$ cat src/rtl/spi_pkg.sv
// ---------------------------------------------------------------------------
// spi_pkg
// Shared definitions for the SPI serial-clock / transfer-timing engine.
//   - default widths for the divider, bit-count and CS delay fields
//   - transfer FSM state encoding
//   - the latched {cpol, cpha} mode pair
//   - a helper that decodes which strobe an SCK edge produces
// ---------------------------------------------------------------------------
package spi_pkg;

  localparam int DIV_WIDTH_DEF = 16;
  localparam int CNT_WIDTH_DEF = 6;
  localparam int DLY_WIDTH_DEF = 4;

  typedef enum logic [1:0] {
    ST_IDLE = 2'd0,
    ST_LEAD = 2'd1,
    ST_XFER = 2'd2,
    ST_LAG  = 2'd3
  } state_e;

  typedef struct packed {
    logic cpol;
    logic cpha;
  } spi_mode_t;

  typedef struct packed {
    logic sample;
    logic shift;
  } edge_strobe_t;

  // Leading edges are the even-numbered ones. With CPHA=0 the slave has
  // already driven the first bit before SCK starts, so we sample on leading
  // edges and shift on trailing ones; the final trailing edge has no next
  // bit to present. CPHA=1 is the mirror image.
  function automatic edge_strobe_t edge_strobes(input logic cpha,
                                                input logic trailing,
                                                input logic last_edge);
    edge_strobe_t s;
    if (!cpha) begin
      s.sample = ~trailing;
      s.shift  = trailing & ~last_edge;
    end else begin
      s.sample = trailing;
      s.shift  = ~trailing;
    end
    return s;
  endfunction

endpackage

$ cat src/rtl/spi_div_tick.sv
// ---------------------------------------------------------------------------
// spi_div_tick
// Reloadable down-counter that produces the half-period tick for the SPI
// engine. One instance serves the LEAD, XFER and LAG phases.
// Ports:
//   clk_i     system clock
//   rst_n_i   asynchronous active-low reset
//   reload_i  force the counter to div_i this cycle
//   en_i      tick qualifier; tick_o is only asserted while enabled
//   div_i     reload value (half-period minus one)
//   tick_o    high in the cycle the counter reaches zero while enabled
// ---------------------------------------------------------------------------
module spi_div_tick
  import spi_pkg::*;
#(
  parameter int DIV_WIDTH = DIV_WIDTH_DEF
) (
  input  logic                 clk_i,
  input  logic                 rst_n_i,
  input  logic                 reload_i,
  input  logic                 en_i,
  input  logic [DIV_WIDTH-1:0] div_i,
  output logic                 tick_o
);

  localparam logic [DIV_WIDTH-1:0] ONE_DIV = DIV_WIDTH'(1);

  logic [DIV_WIDTH-1:0] cnt_q;
  logic [DIV_WIDTH-1:0] cnt_d;
  logic                 at_zero;

  assign at_zero = (cnt_q == '0);
  assign tick_o  = en_i & at_zero;

  // Reaching zero always reloads, so the counter never wraps through the
  // top of its range; a div_i of zero therefore ticks every cycle.
  always_comb begin
    cnt_d = cnt_q;
    if (reload_i || at_zero) begin
      cnt_d = div_i;
    end else if (en_i) begin
      cnt_d = cnt_q - ONE_DIV;
    end
  end

  always_ff @(posedge clk_i or negedge rst_n_i) begin
    if (!rst_n_i) begin
      cnt_q <= '0;
    end else begin
      cnt_q <= cnt_d;
    end
  end

endmodule

$ cat src/rtl/spi_sck_gen.sv
// ---------------------------------------------------------------------------
// spi_sck_gen
// SPI master serial-clock and transfer-timing engine. On a start request it
// latches the transfer configuration, drops chip select, waits a lead gap,
// emits 2N SCK edges with sample/shift strobes, waits a lag gap, then raises
// chip select and pulses done.
// Ports:
//   clk_i      system clock
//   rst_n_i    asynchronous active-low reset
//   start_i    start request, honoured only when idle
//   abort_i    abandon the current transfer (no done pulse)
//   cpol_i     SCK idle level
//   cpha_i     0: sample on leading edge, 1: shift on leading edge
//   clk_div_i  half-period minus one, in clk_i cycles
//   bit_num_i  bits per transfer, 0 selects 2^CNT_WIDTH
//   cs_dly_i   CS lead and lag gap in half-periods, 0 behaves as 1
//   busy_o     transfer in progress
//   cs_n_o     chip select, active low
//   sck_o      serial clock
//   load_o     one-cycle pulse: present the first MOSI bit
//   sample_o   one-cycle pulse: capture MISO
//   shift_o    one-cycle pulse: advance MOSI
//   done_o     one-cycle pulse at the end of a completed transfer
// ---------------------------------------------------------------------------
module spi_sck_gen
  import spi_pkg::*;
#(
  parameter int DIV_WIDTH = DIV_WIDTH_DEF,
  parameter int CNT_WIDTH = CNT_WIDTH_DEF,
  parameter int DLY_WIDTH = DLY_WIDTH_DEF
) (
  input  logic                 clk_i,
  input  logic                 rst_n_i,
  input  logic                 start_i,
  input  logic                 abort_i,
  input  logic                 cpol_i,
  input  logic                 cpha_i,
  input  logic [DIV_WIDTH-1:0] clk_div_i,
  input  logic [CNT_WIDTH-1:0] bit_num_i,
  input  logic [DLY_WIDTH-1:0] cs_dly_i,
  output logic                 busy_o,
  output logic                 cs_n_o,
  output logic                 sck_o,
  output logic                 load_o,
  output logic                 sample_o,
  output logic                 shift_o,
  output logic                 done_o
);

  // Edge indices run 0..2N-1, which needs one bit more than the bit count.
  localparam int EW = CNT_WIDTH + 1;
  localparam logic [EW-1:0]        ONE_EDGE = EW'(1);
  localparam logic [DLY_WIDTH-1:0] ONE_DLY  = DLY_WIDTH'(1);

  state_e               state_q,     state_d;
  spi_mode_t            mode_q,      mode_d;
  logic [DIV_WIDTH-1:0] clk_div_q,   clk_div_d;
  logic [EW-1:0]        last_edge_q, last_edge_d;
  logic [DLY_WIDTH-1:0] dly_last_q,  dly_last_d;
  logic [EW-1:0]        edge_cnt_q,  edge_cnt_d;
  logic [DLY_WIDTH-1:0] dly_cnt_q,   dly_cnt_d;

  logic sck_q,    sck_d;
  logic cs_n_q,   cs_n_d;
  logic busy_q,   busy_d;
  logic load_q,   load_d;
  logic sample_q, sample_d;
  logic shift_q,  shift_d;
  logic done_q,   done_d;

  logic                 tick;
  logic                 div_reload;
  logic [DIV_WIDTH-1:0] div_val;
  logic                 start_ok;
  logic                 edge_fire;
  logic [EW-1:0]        edge_idx;
  edge_strobe_t         strobe;

  // Abort beats a simultaneous start.
  assign start_ok = (state_q == ST_IDLE) & start_i & ~abort_i;

  // While idle the divider tracks the live input so the first lead
  // half-period already uses the value sampled with start_i; afterwards
  // only the latched copy matters.
  assign div_val    = (state_q == ST_IDLE) ? clk_div_i : clk_div_q;
  assign div_reload = (state_q == ST_IDLE) | (state_d != state_q);

  spi_div_tick #(
    .DIV_WIDTH (DIV_WIDTH)
  ) u_div_tick (
    .clk_i    (clk_i),
    .rst_n_i  (rst_n_i),
    .reload_i (div_reload),
    .en_i     (state_q != ST_IDLE),
    .div_i    (div_val),
    .tick_o   (tick)
  );

  // The final LEAD tick produces edge 0; every XFER tick produces the edge
  // held in the edge counter.
  assign edge_idx = (state_q == ST_LEAD) ? '0 : edge_cnt_q;
  assign strobe   = edge_strobes(mode_q.cpha, edge_idx[0],
                                 edge_idx == last_edge_q);

  // Next-state and output computation. The LEAD->XFER transition coincides
  // with edge 0 and XFER->LAG with the last edge, so each phase boundary
  // is a tick and the divider reload on state entry lines up with it.
  always_comb begin
    state_d     = state_q;
    mode_d      = mode_q;
    clk_div_d   = clk_div_q;
    last_edge_d = last_edge_q;
    dly_last_d  = dly_last_q;
    edge_cnt_d  = edge_cnt_q;
    dly_cnt_d   = dly_cnt_q;
    sck_d       = sck_q;
    cs_n_d      = cs_n_q;
    busy_d      = busy_q;
    load_d      = 1'b0;
    sample_d    = 1'b0;
    shift_d     = 1'b0;
    done_d      = 1'b0;
    edge_fire   = 1'b0;

    case (state_q)
      ST_IDLE: begin
        sck_d  = cpol_i;
        cs_n_d = 1'b1;
        busy_d = 1'b0;
        if (start_ok) begin
          state_d     = ST_LEAD;
          mode_d.cpol = cpol_i;
          mode_d.cpha = cpha_i;
          clk_div_d   = clk_div_i;
          // 2N-1 in EW bits: a bit count of zero wraps to the all-ones
          // index, which is exactly the last edge of a 2^CNT_WIDTH transfer.
          last_edge_d = {bit_num_i, 1'b0} - ONE_EDGE;
          dly_last_d  = (cs_dly_i == '0) ? '0 : (cs_dly_i - ONE_DLY);
          edge_cnt_d  = '0;
          dly_cnt_d   = '0;
          cs_n_d      = 1'b0;
          busy_d      = 1'b1;
          load_d      = 1'b1;
        end
      end

      ST_LEAD: begin
        if (tick) begin
          if (dly_cnt_q == dly_last_q) begin
            state_d    = ST_XFER;
            edge_fire  = 1'b1;
            edge_cnt_d = ONE_EDGE;
          end else begin
            dly_cnt_d = dly_cnt_q + ONE_DLY;
          end
        end
      end

      ST_XFER: begin
        if (tick) begin
          edge_fire = 1'b1;
          if (edge_cnt_q == last_edge_q) begin
            state_d   = ST_LAG;
            dly_cnt_d = '0;
          end else begin
            edge_cnt_d = edge_cnt_q + ONE_EDGE;
          end
        end
      end

      ST_LAG: begin
        if (tick) begin
          if (dly_cnt_q == dly_last_q) begin
            state_d    = ST_IDLE;
            cs_n_d     = 1'b1;
            busy_d     = 1'b0;
            done_d     = 1'b1;
            edge_cnt_d = '0;
            dly_cnt_d  = '0;
          end else begin
            dly_cnt_d = dly_cnt_q + ONE_DLY;
          end
        end
      end

      default: begin
        state_d = ST_IDLE;
      end
    endcase

    if (edge_fire) begin
      sck_d    = ~sck_q;
      sample_d = strobe.sample;
      shift_d  = strobe.shift;
    end

    // Abort drops everything back to idle with SCK parked at the latched
    // polarity; no done pulse is produced.
    if (abort_i && (state_q != ST_IDLE)) begin
      state_d    = ST_IDLE;
      sck_d      = mode_q.cpol;
      cs_n_d     = 1'b1;
      busy_d     = 1'b0;
      load_d     = 1'b0;
      sample_d   = 1'b0;
      shift_d    = 1'b0;
      done_d     = 1'b0;
      edge_cnt_d = '0;
      dly_cnt_d  = '0;
    end
  end

  always_ff @(posedge clk_i or negedge rst_n_i) begin
    if (!rst_n_i) begin
      state_q     <= ST_IDLE;
      mode_q      <= '0;
      clk_div_q   <= '0;
      last_edge_q <= '0;
      dly_last_q  <= '0;
      edge_cnt_q  <= '0;
      dly_cnt_q   <= '0;
      sck_q       <= 1'b0;
      cs_n_q      <= 1'b1;
      busy_q      <= 1'b0;
      load_q      <= 1'b0;
      sample_q    <= 1'b0;
      shift_q     <= 1'b0;
      done_q      <= 1'b0;
    end else begin
      state_q     <= state_d;
      mode_q      <= mode_d;
      clk_div_q   <= clk_div_d;
      last_edge_q <= last_edge_d;
      dly_last_q  <= dly_last_d;
      edge_cnt_q  <= edge_cnt_d;
      dly_cnt_q   <= dly_cnt_d;
      sck_q       <= sck_d;
      cs_n_q      <= cs_n_d;
      busy_q      <= busy_d;
      load_q      <= load_d;
      sample_q    <= sample_d;
      shift_q     <= shift_d;
      done_q      <= done_d;
    end
  end

  assign busy_o   = busy_q;
  assign cs_n_o   = cs_n_q;
  assign sck_o    = sck_q;
  assign load_o   = load_q;
  assign sample_o = sample_q;
  assign shift_o  = shift_q;
  assign done_o   = done_q;

endmodule

$ cat config.mk
export PLATFORM = ihp-sg13g2
export DESIGN_NAME = spi_sck_gen
export DESIGN_NICKNAME = d
export VERILOG_FILES = /design/src/rtl/spi_pkg.sv /design/src/rtl/spi_div_tick.sv /design/src/rtl/spi_sck_gen.sv
export SDC_FILE = /design/constraint.sdc
export NUM_CORES = 1
export LEC_CHECK = 0
export ABC_AREA = 1
export BUFFER_PORTS_ARGS = -buffer_cell sg13g2_buf_2
export CAP_MARGIN = 0
export CELL_PAD_IN_SITES_DETAIL_PLACEMENT = 1
export CELL_PAD_IN_SITES_GLOBAL_PLACEMENT = 2
export CORE_MARGIN = 24
export CORE_UTILIZATION = 34
export CTS_BUF_LIST = sg13g2_buf_8 sg13g2_buf_16
export DETAILED_ROUTE_END_ITERATION = 8
export PLACE_DENSITY_LB_ADDON = 0.12
export SYNTH_ARGS = -nofsm -noshare
export SYNTH_HDL_FRONTEND = slang
export SYNTH_SLANG_ARGS = --single-unit
$ cat constraint.sdc
create_clock -name clk_i -period 1.8 [get_ports clk_i]
set_clock_uncertainty 0.05 [all_clocks]
set_input_delay 0.18 -clock clk_i [delete_from_list [all_inputs] [get_ports clk_i]]
set_output_delay 0.18 -clock clk_i [all_outputs]
set_load 0.03 [all_outputs]
==> metrics.log, run 1 <==
[metrics] synth unique cells: 23
[metrics] leading post-synthesis cells by cell area: dfrbpq_1 52%, o21ai_1 8.0%, nand2_1 7.7%, a21oi_1 5.5%, inv_1 5.3%
[metrics] count of state elements after synthesis: 65
[metrics] peak clock frequency supported by timing: 0.572 GHz
[metrics] core footprint: 0.0172 mm2
[metrics] cells along the critical path: nor2_2, nand4_1, nor3_2, nand3_1, nor3_2, nand3_1, buf_2, nor3_2, buf_1, buf_1, o21ai_1, o21ai_1
[metrics] number of detailed-route iterations in the first pass: 4
[metrics] worst hold slack after final layout: 26.7 ps
[metrics] total clock buffers created by CTS: 17
[metrics] minimum clock period: 1750 ps
[metrics] Crit path buffers/inverters: 3
[metrics] crit end category: register
[metrics] starting utilization of the core area: 0.355
[metrics] worst setup path class: register to register
[metrics] number of antenna repair diodes: 0
[metrics] violations in the final reports: max-fanout violations
[metrics] CTS root buffer: buf_8
[metrics] Metal3 wire length: 4990 um
[metrics] share of layout cells above drive strength 1: 0.172
[metrics] register-to-register setup slack: 50 ps
[metrics] via count of the first global-routing pass: 3206
[metrics] total gr overflow: 0
[metrics] post-synthesis sequential area ratio: 0.521
[metrics] switching power share of the total: 0.199
[metrics] number of max-capacitance violations reported: 0
[metrics] number of nets produced by synthesis: 446
[metrics] total count of max-transition violations in the final report: 0
[metrics] global-route wire length before repair: 19400 um
[metrics] Total Die Area: 0.0331 mm2
[metrics] cell family with the largest share of critical-path delay: simple AND/OR/NAND/NOR gates
[metrics] count of input and output buffers: 38
[metrics] drt total wl: 12200 um
[metrics] Syn Area/Cell: 14.8 um2
[metrics] Int Pwr: 3.86 mW
[metrics] final worst path period share: 0.971
[metrics] Final Worst Setup Slack: 51.6 ps
[metrics] die boundary width: 182 um
[metrics] post-synthesis instance area: 0.00611 mm2
[metrics] post-DR wirelength/cell: 22.9 um
[metrics] overall track demand over capacity in global routing: 0.0507
[metrics] most frequent cells after synthesis: 65 x dfrbpq_1, 65 x nand2_1, 59 x inv_1, 54 x o21ai_1, 41 x nor2_1
[metrics] total of fill cells in the finished design: 1199
[metrics] Placed Instances: 487
[metrics] element type at the critical path start: register
[metrics] number of vias after detailed routing: 2901
[metrics] post-synthesis instance total: 414
[metrics] CP Data Arrival Time: 1860 ps
[metrics] CTS sink count: 65
[metrics] CP most frequent cell: nor3_2
[metrics] detail-routed via count per cell: 5.43
[metrics] number of max-fanout violations in the final report: 1
[metrics] fraction of power consumed by the clock network: 0.395
[metrics] power per cell area: 615 mW/mm2
[metrics] worst-case setup slack after placement: 81.8 ps
[metrics] CTS max path bufs: 2
[metrics] class of the most critical hold timing path: primary input to register
[metrics] DP HPWL: 9320 um
[metrics] Clk pin slew, worst setup/hold paths: 30 ps
[metrics] Logic pwr share: 0.113
[metrics] Sequential Power Share: 0.492
[metrics] pin count of the biggest net entering global routing: 17
[metrics] non-filler instance count after layout: 534
[metrics] clock insertion delay at the later pin of the skew report: 290 ps
[metrics] CTS tree: done
[metrics] unrepaired setup endpoints after global routing: yes
[metrics] CTS H-Tree Depth: 4
[metrics] antenna violations before repair: 0
[metrics] gpl congestion: 0.483
[metrics] dominant synthesized flop cell: dfrbpq_1
[metrics] Metal4 routed WL: 57 um
[metrics] Final #Nets: 553
[metrics] leakage power figure: 586 nW
[metrics] cell taking the most area after synthesis: dfrbpq_1
[metrics] Net Switching: 0.959 mW
[metrics] Final setup viols: 0
[metrics] Crit path largest cell delay: 190 ps
[metrics] area overhead of the layout relative to synthesis: 28.2%
[metrics] remaining routing DRC violations: 0
[metrics] number of core rows: 34
[metrics] transition time at the pin with the least slew margin: 298 ps
[metrics] total I/O pin count: 39
[metrics] Hold Fails Final Rpt: 0
[metrics] largest fanout on the critical path: 3
[metrics] top-area cell type share of the netlist area: 0.521
[metrics] Worst EP required: 1910 ps
[metrics] DRT Metal2 WL: 7170 um
[metrics] worst rel slew slack: 0.881
[metrics] slowest cell on the critical path: dfrbpq_2
[metrics] tap cell instance count: 0
[metrics] status: complete, but fails checks
[metrics] VDD IR-drop max: 0.00726 V
[metrics] yosys warns: 1
[metrics] number of antenna-violating nets in the routed design: 0
[metrics] DRT iter0 DRCs: 121
[metrics] Vert. Die Dim: 182 um
[layer usage]
metal   part of all wire  vias up  global-route usage
Metal5                 0        -                   0
Metal4            0.0047        0                   0
Metal3              0.41       15              0.0777
Metal2              0.59     1281               0.131
Metal1                 -     1605                   -
[path summary, 6_finish.rpt]
kind / end / startpoint / cells past startpoint
min in group asynchronous: dly_cnt_q[1]$_DFFE_PN0P_ / rst_n_i / 1
min reg2reg: clk_div_q[2]$_DFFE_PN0P_ / clk_div_q[2]$_DFFE_PN0P_ / 2
max: state_q[1]$_DFF_PN0_ / u_div_tick.cnt_q[0]$_DFF_PN0_ / 12
max in group asynchronous: u_div_tick.cnt_q[4]$_DFF_PN0_ / rst_n_i / 3
max reg2reg: state_q[1]$_DFF_PN0_ / u_div_tick.cnt_q[0]$_DFF_PN0_ / 12
min: dly_last_q[3]$_DFFE_PN0P_ / cs_dly_i[3] / 3
[registers in the layout (all words and copies together), names as in the netlist]
name	cells
clk_div_q	16
u_div_tick.cnt_q	16
edge_cnt_q	7
last_edge_q	7
dly_cnt_q	4
dly_last_q	4
mode_q	2
state_q	2
busy_o	1
cs_n_o	1
done_o	1
load_o	1
sample_o	1
sck_o	1
shift_o	1
[cell usage in the layout (no fill, tap or decap), drive strengths merged]
cell type    netlist  routed
dlygate4sd3        0       1
o21ai             54      54
nor3               8       8
nor2              43      43
a21oi             37      37
dfrbpq            65      65
nand3             12      12
a22oi              6       6
nand2b             8       8
buf               13     117
inv               59      74
xnor2             17      17
nor2b             12      12
and2               3       3
nor4               2       2
mux2               1       1
nand2             68      68
xor2               5       5
nand4              1       1
[area by class of cell]
type	count	area [um2]	share of cell area
Clock buffer	17	749	0.0957
Clock inverter	15	81.6	0.0104
Inverter	59	325	0.0415
Multi-Input combinational cell	277	2570	0.328
Sequential cell	65	3190	0.407
Timing Repair Buffer	101	918	0.117
[worst register-to-register path: stages (launching register included)]
cell and delay [ps]:
dfrbpq_2 190, nor2_2 80, nand4_1 190, nor3_2 140
nand3_1 140, nor3_2 120, nand3_1 130, buf_2 110
nor3_2 150, buf_1 110, buf_1 80, o21ai_1 70
o21ai_1 50
[through the flow]
step / cell area (um2) / util / TNS (ps) / total power, mW
floorplan: 6110 / - / 0 / 2.70
global placement: 6710 / 0.390 / 0 / 2.87
detailed placement: 6710 / 0.390 / 0 / 2.89
CTS: 7560 / 0.439 / 0 / 4.81
global route: 7830 / 0.455 / -1120 / 5.02
finish: 7830 / 0.455 / 0 / 4.82
[cell families (layout without fill, tap and decap cells)]
family	Yosys count	after routing	share of synthesized area
and+or+nand+nor	157	157	0.208
AOI/OAI and AO/OA	97	97	0.146
buffers and inverters	72	192	0.0701
DFF	65	65	0.521
xor gates and xnor gates	22	22	0.0523
muxes	1	1	0.00297
[what timing repair did]
action,4_1_cts,5_1_grt
gates resized for setup,0,33
hold endpoints to repair,1,0
hold buffers,1,0
setup buffers,0,14
endpoints found under the setup margin,0,27
[power groups by stage]
stage / Sequential, mW / Clock [mW] / Combinational (mW)
3_3_place_gp: 2.38 / 0 / 0.490
2_1_floorplan: 2.36 / 0 / 0.340
6_report: 2.37 / 1.90 / 0.545
3_5_place_dp: 2.39 / 0 / 0.502
4_1_cts: 2.37 / 1.94 / 0.505
5_1_grt: 2.40 / 2.00 / 0.624
(Power assumes the default switching activity.)
==> run 2, diff against run 1 <==
Settings changed: CELL_PAD_IN_SITES_DETAIL_PLACEMENT 1 to 0, CELL_PAD_IN_SITES_GLOBAL_PLACEMENT 2 to 1, CORE_UTILIZATION 34 to 41, HOLD_SLACK_MARGIN from default to 0.08.
==> run 2 against run 1 <==
Net effect:
- the run still ends with max-fanout violations unresolved
- final area is 4.3% higher
- global-route usage rose by 0.28 points
- final cell count up 1.7%
- worst setup slack better by 43 ps
- sequential share of layout area decreased by 1.7 points
- critical path depth grew 1
- flip-flop and latch count did not move
- core utilization increased by 12 points
- sequential power hardly changed
- register-to-register slack better by 40 ps
- via count down 1.3%
- power rose by 0.28%
- largest cell class unchanged
==> metrics.log, run 2 (synthesis gave the netlist of run 1 again) <==
[metrics] status: complete, but fails checks
[metrics] violations in the final reports: max-fanout violations
[metrics] peak clock frequency supported by timing: 0.586 GHz
[metrics] cell area reported after detailed placement: 0.00662 mm2
[metrics] DP HPWL: 7910 um
[metrics] final standard cell utilization of the core: 0.572
[metrics] crit end category: register
[metrics] CTS root buffer: buf_8
[metrics] largest fanout on the critical path: 8
[metrics] number of antenna repair diodes: 0
[metrics] Clk pin slew, worst setup/hold paths: 30 ps
[metrics] element type at the critical path start: register
[metrics] detail-routed via count per cell: 5.27
[metrics] DRT Metal2 WL: 6000 um
[metrics] via count of the first global-routing pass: 2948
[metrics] CTS sink count: 65
[metrics] leading cell types in the layout, fill and taps excluded: 72 x inv_1, 63 x dfrbpq_1, 54 x nand2_1, 54 x o21ai_1, 41 x buf_2
[metrics] antenna violations before repair: 0
[metrics] Metal4 routed WL: 147 um
[metrics] starting utilization of the core area: 0.428
[metrics] Final #Nets: 562
[metrics] core footprint: 0.0143 mm2
[metrics] total count of max-transition violations in the final report: 0
[metrics] power per cell area: 592 mW/mm2
[metrics] number of antenna-violating nets in the routed design: 0
[metrics] most frequent standard cell in the layout excluding fill and tap cells: inv_1
[metrics] number of max-fanout violations in the final report: 1
[metrics] Final Worst Setup Slack: 94.9 ps
[metrics] total clock buffers created by CTS: 17
[metrics] drt total wl: 10800 um
[metrics] Final setup viols: 0
[metrics] number of detailed-route iterations in the first pass: 4
[metrics] count of input and output buffers: 38
[metrics] summed negative setup slack over all endpoints: 0 ps
[metrics] Placed Instances: 476
[metrics] area used by multi-input combinational logic: 0.00258 mm2
[metrics] minimum clock period: 1710 ps
[metrics] Total Die Area: 0.0289 mm2
[metrics] worst hold slack after final layout: 96.5 ps
[metrics] class of the most critical hold timing path: primary input to register
[metrics] area occupied by registers: 0.00319 mm2
[metrics] share of layout cells above drive strength 1: 0.177
[metrics] top flop regs: clk_div_q x16, u_div_tick.cnt_q x16
[metrics] overall track demand over capacity in global routing: 0.0535
[metrics] worst-case setup slack after placement: 92.0 ps
[metrics] total power consumption of the routed design: 4.83 mW
[metrics] leakage power figure: 440 nW
[metrics] design area: 0.00817 mm2
[metrics] worst setup path class: register to register
[metrics] remaining routing DRC violations: 0
[metrics] Worst EP required: 1930 ps
[metrics] total gr overflow: 0
[metrics] total I/O pin count: 39
[metrics] CP Data Arrival Time: 1830 ps
[metrics] pin count of the biggest net entering global routing: 17
[metrics] die boundary width: 170 um
[metrics] number of core rows: 31
[metrics] DRT iter0 DRCs: 117
[metrics] clock insertion delay at the later pin of the skew report: 290 ps
[metrics] number of max-capacitance violations reported: 0
[metrics] Vert. Die Dim: 170 um
[metrics] CTS H-Tree Depth: 4
[metrics] worst rel slew slack: 0.852
[metrics] final worst path period share: 0.947
[metrics] transition time at the pin with the least slew margin: 370 ps
[metrics] post-DR wirelength/cell: 19.9 um
[metrics] global-route wire length before repair: 17400 um
[metrics] non-filler instance count after layout: 543
[metrics] CTS max path bufs: 2
[metrics] number of vias after detailed routing: 2863
[metrics] area overhead of the layout relative to synthesis: 33.7%
[metrics] tap cell instance count: 0
[metrics] gpl congestion: 0.493
[metrics] total of fill cells in the finished design: 792
[metrics] unrepaired setup endpoints after global routing: yes
[metrics] CTS tree: done
[metrics] Metal3 wire length: 4670 um
[metrics] VDD IR-drop max: 0.00791 V
[metrics] Hold Fails Final Rpt: 0
run 2: changes by cell type in the layout (fill, tap and decap cells not counted), sizes merged:
cell | previous run | this run
buf | 117 | 101
dlygate4sd3 | 1 | 26
run 2: critical path: stages (launching register included):
cell      delay (ps)
dfrbpq_2         180
nor2_2            80
nand4_1          160
nor3_2           140
nand3_1          150
nor3_2           120
nand3_1          130
nor2_2           110
nand2_2           80
nand2_2           70
nand2_2          100
buf_8            120
a21oi_2           70
nor2_2            40
run 2: final cells by class:
| cell class | instances | share of cell area |
|---|---|---|
| Clock inverter | 15 | 0.0100 |
| Timing Repair Buffer | 110 | 0.152 |
| Sequential cell | 65 | 0.390 |
| Clock buffer | 17 | 0.0917 |
| Multi-Input combinational cell | 277 | 0.315 |
| Inverter | 59 | 0.0402 |
run 2: worst paths after layout:
check	start	end	slack [ps]	cells after the start
worst min-delay path	cs_dly_i[1]	dly_last_q[1]$_DFFE_PN0P_	100	4
max in group asynchronous	rst_n_i	u_div_tick.cnt_q[2]$_DFF_PN0_	740	4
worst max register to register	u_div_tick.cnt_q[0]$_DFF_PN0_	edge_cnt_q[1]$_DFFE_PN0P_	90	13
worst min register to register	clk_div_q[3]$_DFFE_PN0P_	clk_div_q[3]$_DFFE_PN0P_	240	2
worst max-delay path	u_div_tick.cnt_q[0]$_DFF_PN0_	edge_cnt_q[1]$_DFFE_PN0P_	90	13
min in group asynchronous	rst_n_i	cs_n_o$_DFFE_PN1P_	440	2
run 2: repair_timing:
action	4_1_cts	5_1_grt
hold endpoints to repair	28	0
setup buffers	0	9
hold buffers	26	0
gates resized for setup	0	41
endpoints found under the setup margin	0	29
run 2: where the power goes:
| part | total, mW | switching (mW) | internal (mW) |
|---|---|---|---|
| registers | 2.36 | 0.103 | 2.26 |
| logic | 0.568 | 0.295 | 0.273 |
| clock network | 1.90 | 0.549 | 1.35 |
| total | 4.83 | 0.946 | 3.89 |
run 2: metal layers:
layer,part of all wire,vias up,track usage
Metal3,0.43,20,0.0868
Metal4,0.014,0,0.00234
Metal1,-,1627,-
Metal2,0.55,1216,0.130
Metal5,0,-,0
==> run 3, diff against run 2 <==
Settings changed: ABC_AREA 1 to default, CAP_MARGIN 0 to 40, CORE_MARGIN 24 to 22, CORE_UTILIZATION 41 to 43.
==> run 3 against run 2 <==
Net effect:
- the flow still finishes with violations (max-fanout violations)
- fmax grew 4.5%
- final area grew 3.1%
- wire length grew 17%
- power grew 1.5%
- area after synthesis grew 10%
- non-clock buffer count shrank 7
- largest cell class is now multi-input gates
==> metrics.log, run 3 <==
[metrics] VDD IR-drop max: 0.0104 V
[metrics] worst r2r src: u_div_tick.cnt_q[4]$_DFF_PN0_
[metrics] worst setup path class: register to register
[metrics] share of layout cells above drive strength 1: 0.120
[metrics] total I/O pin count: 39
[metrics] Final #Nets: 518
[metrics] pin count of the biggest net entering global routing: 17
[metrics] clock insertion delay at the later pin of the skew report: 290 ps
[metrics] top-area cell type share of the netlist area: 0.473
[metrics] cell taking the most area after synthesis: dfrbpq_1
[metrics] number of antenna-violating nets in the routed design: 0
[metrics] leading cell types in the layout, fill and taps excluded: 65 x dfrbpq_1, 45 x mux2_1, 39 x buf_2, 37 x buf_1, 36 x nand2_1
[metrics] Hold Fails Final Rpt: 0
[metrics] number of gates resized after CTS: 0
[metrics] via count of the first global-routing pass: 3224
[metrics] post-synthesis instance total: 390
[metrics] DP HPWL: 9270 um
[metrics] remaining routing DRC violations: 0
[metrics] overall track demand over capacity in global routing: 0.0629
[metrics] detail-routed via count per cell: 6.15
[metrics] power per cell area: 582 mW/mm2
[metrics] unrepaired setup endpoints after global routing: no
[metrics] worst hold slack after final layout: 103 ps
[metrics] total count of max-transition violations in the final report: 0
[metrics] count of state elements after synthesis: 65
[metrics] dominant synthesized flop cell: dfrbpq_1
[metrics] number of core rows: 32
[metrics] Metal4 routed WL: 162 um
[metrics] minimum clock period: 1630 ps
[metrics] transition time at the pin with the least slew margin: 362 ps
[metrics] most frequent standard cell in the layout excluding fill and tap cells: dfrbpq_1
[metrics] start point of the critical path: u_div_tick.cnt_q[4]$_DFF_PN0_
[metrics] synth unique cells: 30
[metrics] post-DR wirelength/cell: 25.4 um
[metrics] worst rel slew slack: 0.856
[metrics] most frequent cells after synthesis: 65 x dfrbpq_1, 45 x mux2_1, 36 x nand2_1, 32 x o21ai_1, 19 x buf_1
[metrics] total clock buffers created by CTS: 17
[metrics] element type at the critical path start: register
[metrics] antenna violations before repair: 0
[metrics] total of fill cells in the finished design: 813
[metrics] leakage power figure: 477 nW
[metrics] cell family with the largest share of critical-path delay: simple AND/OR/NAND/NOR gates
[metrics] peak clock frequency supported by timing: 0.613 GHz
[metrics] Worst EP required: 1900 ps
[metrics] number of nets produced by synthesis: 422
[metrics] DRT Metal2 WL: 6960 um
[metrics] violations in the final reports: max-fanout violations
[metrics] number of detailed-route iterations in the first pass: 4
[metrics] largest fanout on the critical path: 5
[metrics] CTS root buffer: buf_8
[metrics] number of vias after detailed routing: 3069
[metrics] CTS H-Tree Depth: 4
[metrics] Total Die Area: 0.0286 mm2
[metrics] number of antenna repair diodes: 0
[metrics] CP Data Arrival Time: 1730 ps
[metrics] area overhead of the layout relative to synthesis: 25.1%
[metrics] number of max-fanout violations in the final report: 1
[metrics] Clk pin slew, worst setup/hold paths: 30 ps
[metrics] yosys warns: 1
[metrics] summed negative setup slack over all endpoints: 0 ps
[metrics] CTS sink count: 65
[metrics] gpl congestion: 0.474
[metrics] starting utilization of the core area: 0.446
[metrics] post-synthesis sequential area ratio: 0.473
[metrics] crit end category: register
[metrics] leading post-synthesis cells by cell area: dfrbpq_1 47%, mux2_1 12%, o21ai_1 4.3%, nand2_1 3.9%, a221oi_1 3.2%
[metrics] cell with the most instances after synthesis: dfrbpq_1
[metrics] total power consumption of the routed design: 4.91 mW
[metrics] Vert. Die Dim: 169 um
[metrics] Crit path buffers/inverters: 0
[metrics] number of max-capacitance violations reported: 0
[metrics] Crit path largest cell delay: 350 ps
[metrics] Post-CTS Setup Repair Bufs: 0
[metrics] global-route wire length before repair: 20400 um
[metrics] Final setup viols: 0
[metrics] DRT iter0 DRCs: 97
[metrics] total gr overflow: 0
[metrics] drt total wl: 12700 um
[metrics] slowest cell on the critical path: nor4_2
[metrics] tap cell instance count: 0
[metrics] count of input and output buffers: 38
[metrics] core footprint: 0.0151 mm2
[metrics] die boundary width: 169 um
[metrics] CTS max path bufs: 2
[metrics] top flop regs: clk_div_q x16, u_div_tick.cnt_q x16
[metrics] Syn Area/Cell: 17.3 um2
[metrics] class of the most critical hold timing path: primary input to async pin
[metrics] Metal3 wire length: 5550 um
[metrics] status: complete, but fails checks
[metrics] post-synthesis instance area: 0.00674 mm2
[metrics] final worst path period share: 0.907
[metrics] cells along the critical path: nor3_1, nand4_1, nor4_2, nand2_1, a221oi_1
[metrics] CTS tree: done
==> run 3: cell types whose count changed after synthesis, moves of 5 or more <==
cell / change
a21oi_1: -24
a221oi_1: +15
nor3_1: +6
inv_1: -42
nand2_1: -29
o21ai_1: -22
buf_1: +10
xor2_1: +5
nor4_1: +6
nor2_1: -25
mux2_1: +44
nand3b_1: +6
==> run 3: cell families (layout without fill, tap and decap cells) <==
family | Yosys count | after routing | share of synthesized area
and+or+nand+nor | 145 | 145 | 0.203
AOI/OAI and AO/OA | 69 | 69 | 0.109
DFF | 65 | 65 | 0.473
muxes | 45 | 45 | 0.121
buffers and inverters | 43 | 152 | 0.0445
xor gates and xnor gates | 23 | 23 | 0.0496
==> run 3: path summary, 6_finish.rpt <==
| check | to | slack (ps) | cells past startpoint |
|---|---|---|---|
| worst max-delay path | edge_cnt_q[1]$_DFFE_PN0P_ | 170 | 5 |
| worst min-delay path | last_edge_q[2]$_DFFE_PN0P_ | 100 | 1 |
| worst max register to register | edge_cnt_q[1]$_DFFE_PN0P_ | 170 | 5 |
| worst min register to register | clk_div_q[15]$_DFFE_PN0P_ | 240 | 2 |
| max in group asynchronous | u_div_tick.cnt_q[10]$_DFF_PN0_ | 1090 | 3 |
| min in group clk_i | last_edge_q[4]$_DFFE_PN0P_ | 120 | 4 |
==> run 3: metal layers <==
layer / part of all wire / GRT usage
Metal5: 0 / 0
Metal4: 0.013 / 0
Metal3: 0.44 / 0.101
Metal2: 0.55 / 0.157
==> run 3: what timing repair did <==
| action | CTS | global route |
|---|---|---|
| hold buffers | 27 | 0 |
| hold endpoints to repair | 30 | 0 |
| endpoints found under the setup margin | 0 | 0 |
==> run 3: worst reg2reg max path: cells and delay by family, from the launching register on <==
| kind | cells | stage delay (ps) |
|---|---|---|
| flops | 1 | 200 |
| compound gates | 1 | 170 |
| simple gates | 4 | 1070 |
==> run 3: layout make-up <==
cell class | count | area [um2] | share of cell area
Timing Repair Buffer | 103 | 1060 | 0.126
Multi-Input combinational cell | 282 | 3250 | 0.386
Inverter | 17 | 92.5 | 0.0110
Clock inverter | 15 | 81.6 | 0.00969
Sequential cell | 65 | 3180 | 0.378
Clock buffer | 17 | 749 | 0.0890
==> run 3: per-stage QoR <==
stage	setup WS [ps]	area, um2	std cells	util
6_report	168	8420	499	0.558
3_3_place_gp	245	7150	440	0.474
4_1_cts	184	8420	499	0.558
2_1_floorplan	380	6740	390	-
5_1_grt	31.8	8420	499	0.558
3_5_place_dp	180	7150	440	0.474
==> run 3: power breakdown <==
group	internal (mW)	switching (mW)	total, mW
clock network	1.35	0.547	1.90
logic	0.319	0.290	0.608
registers	2.26	0.138	2.40
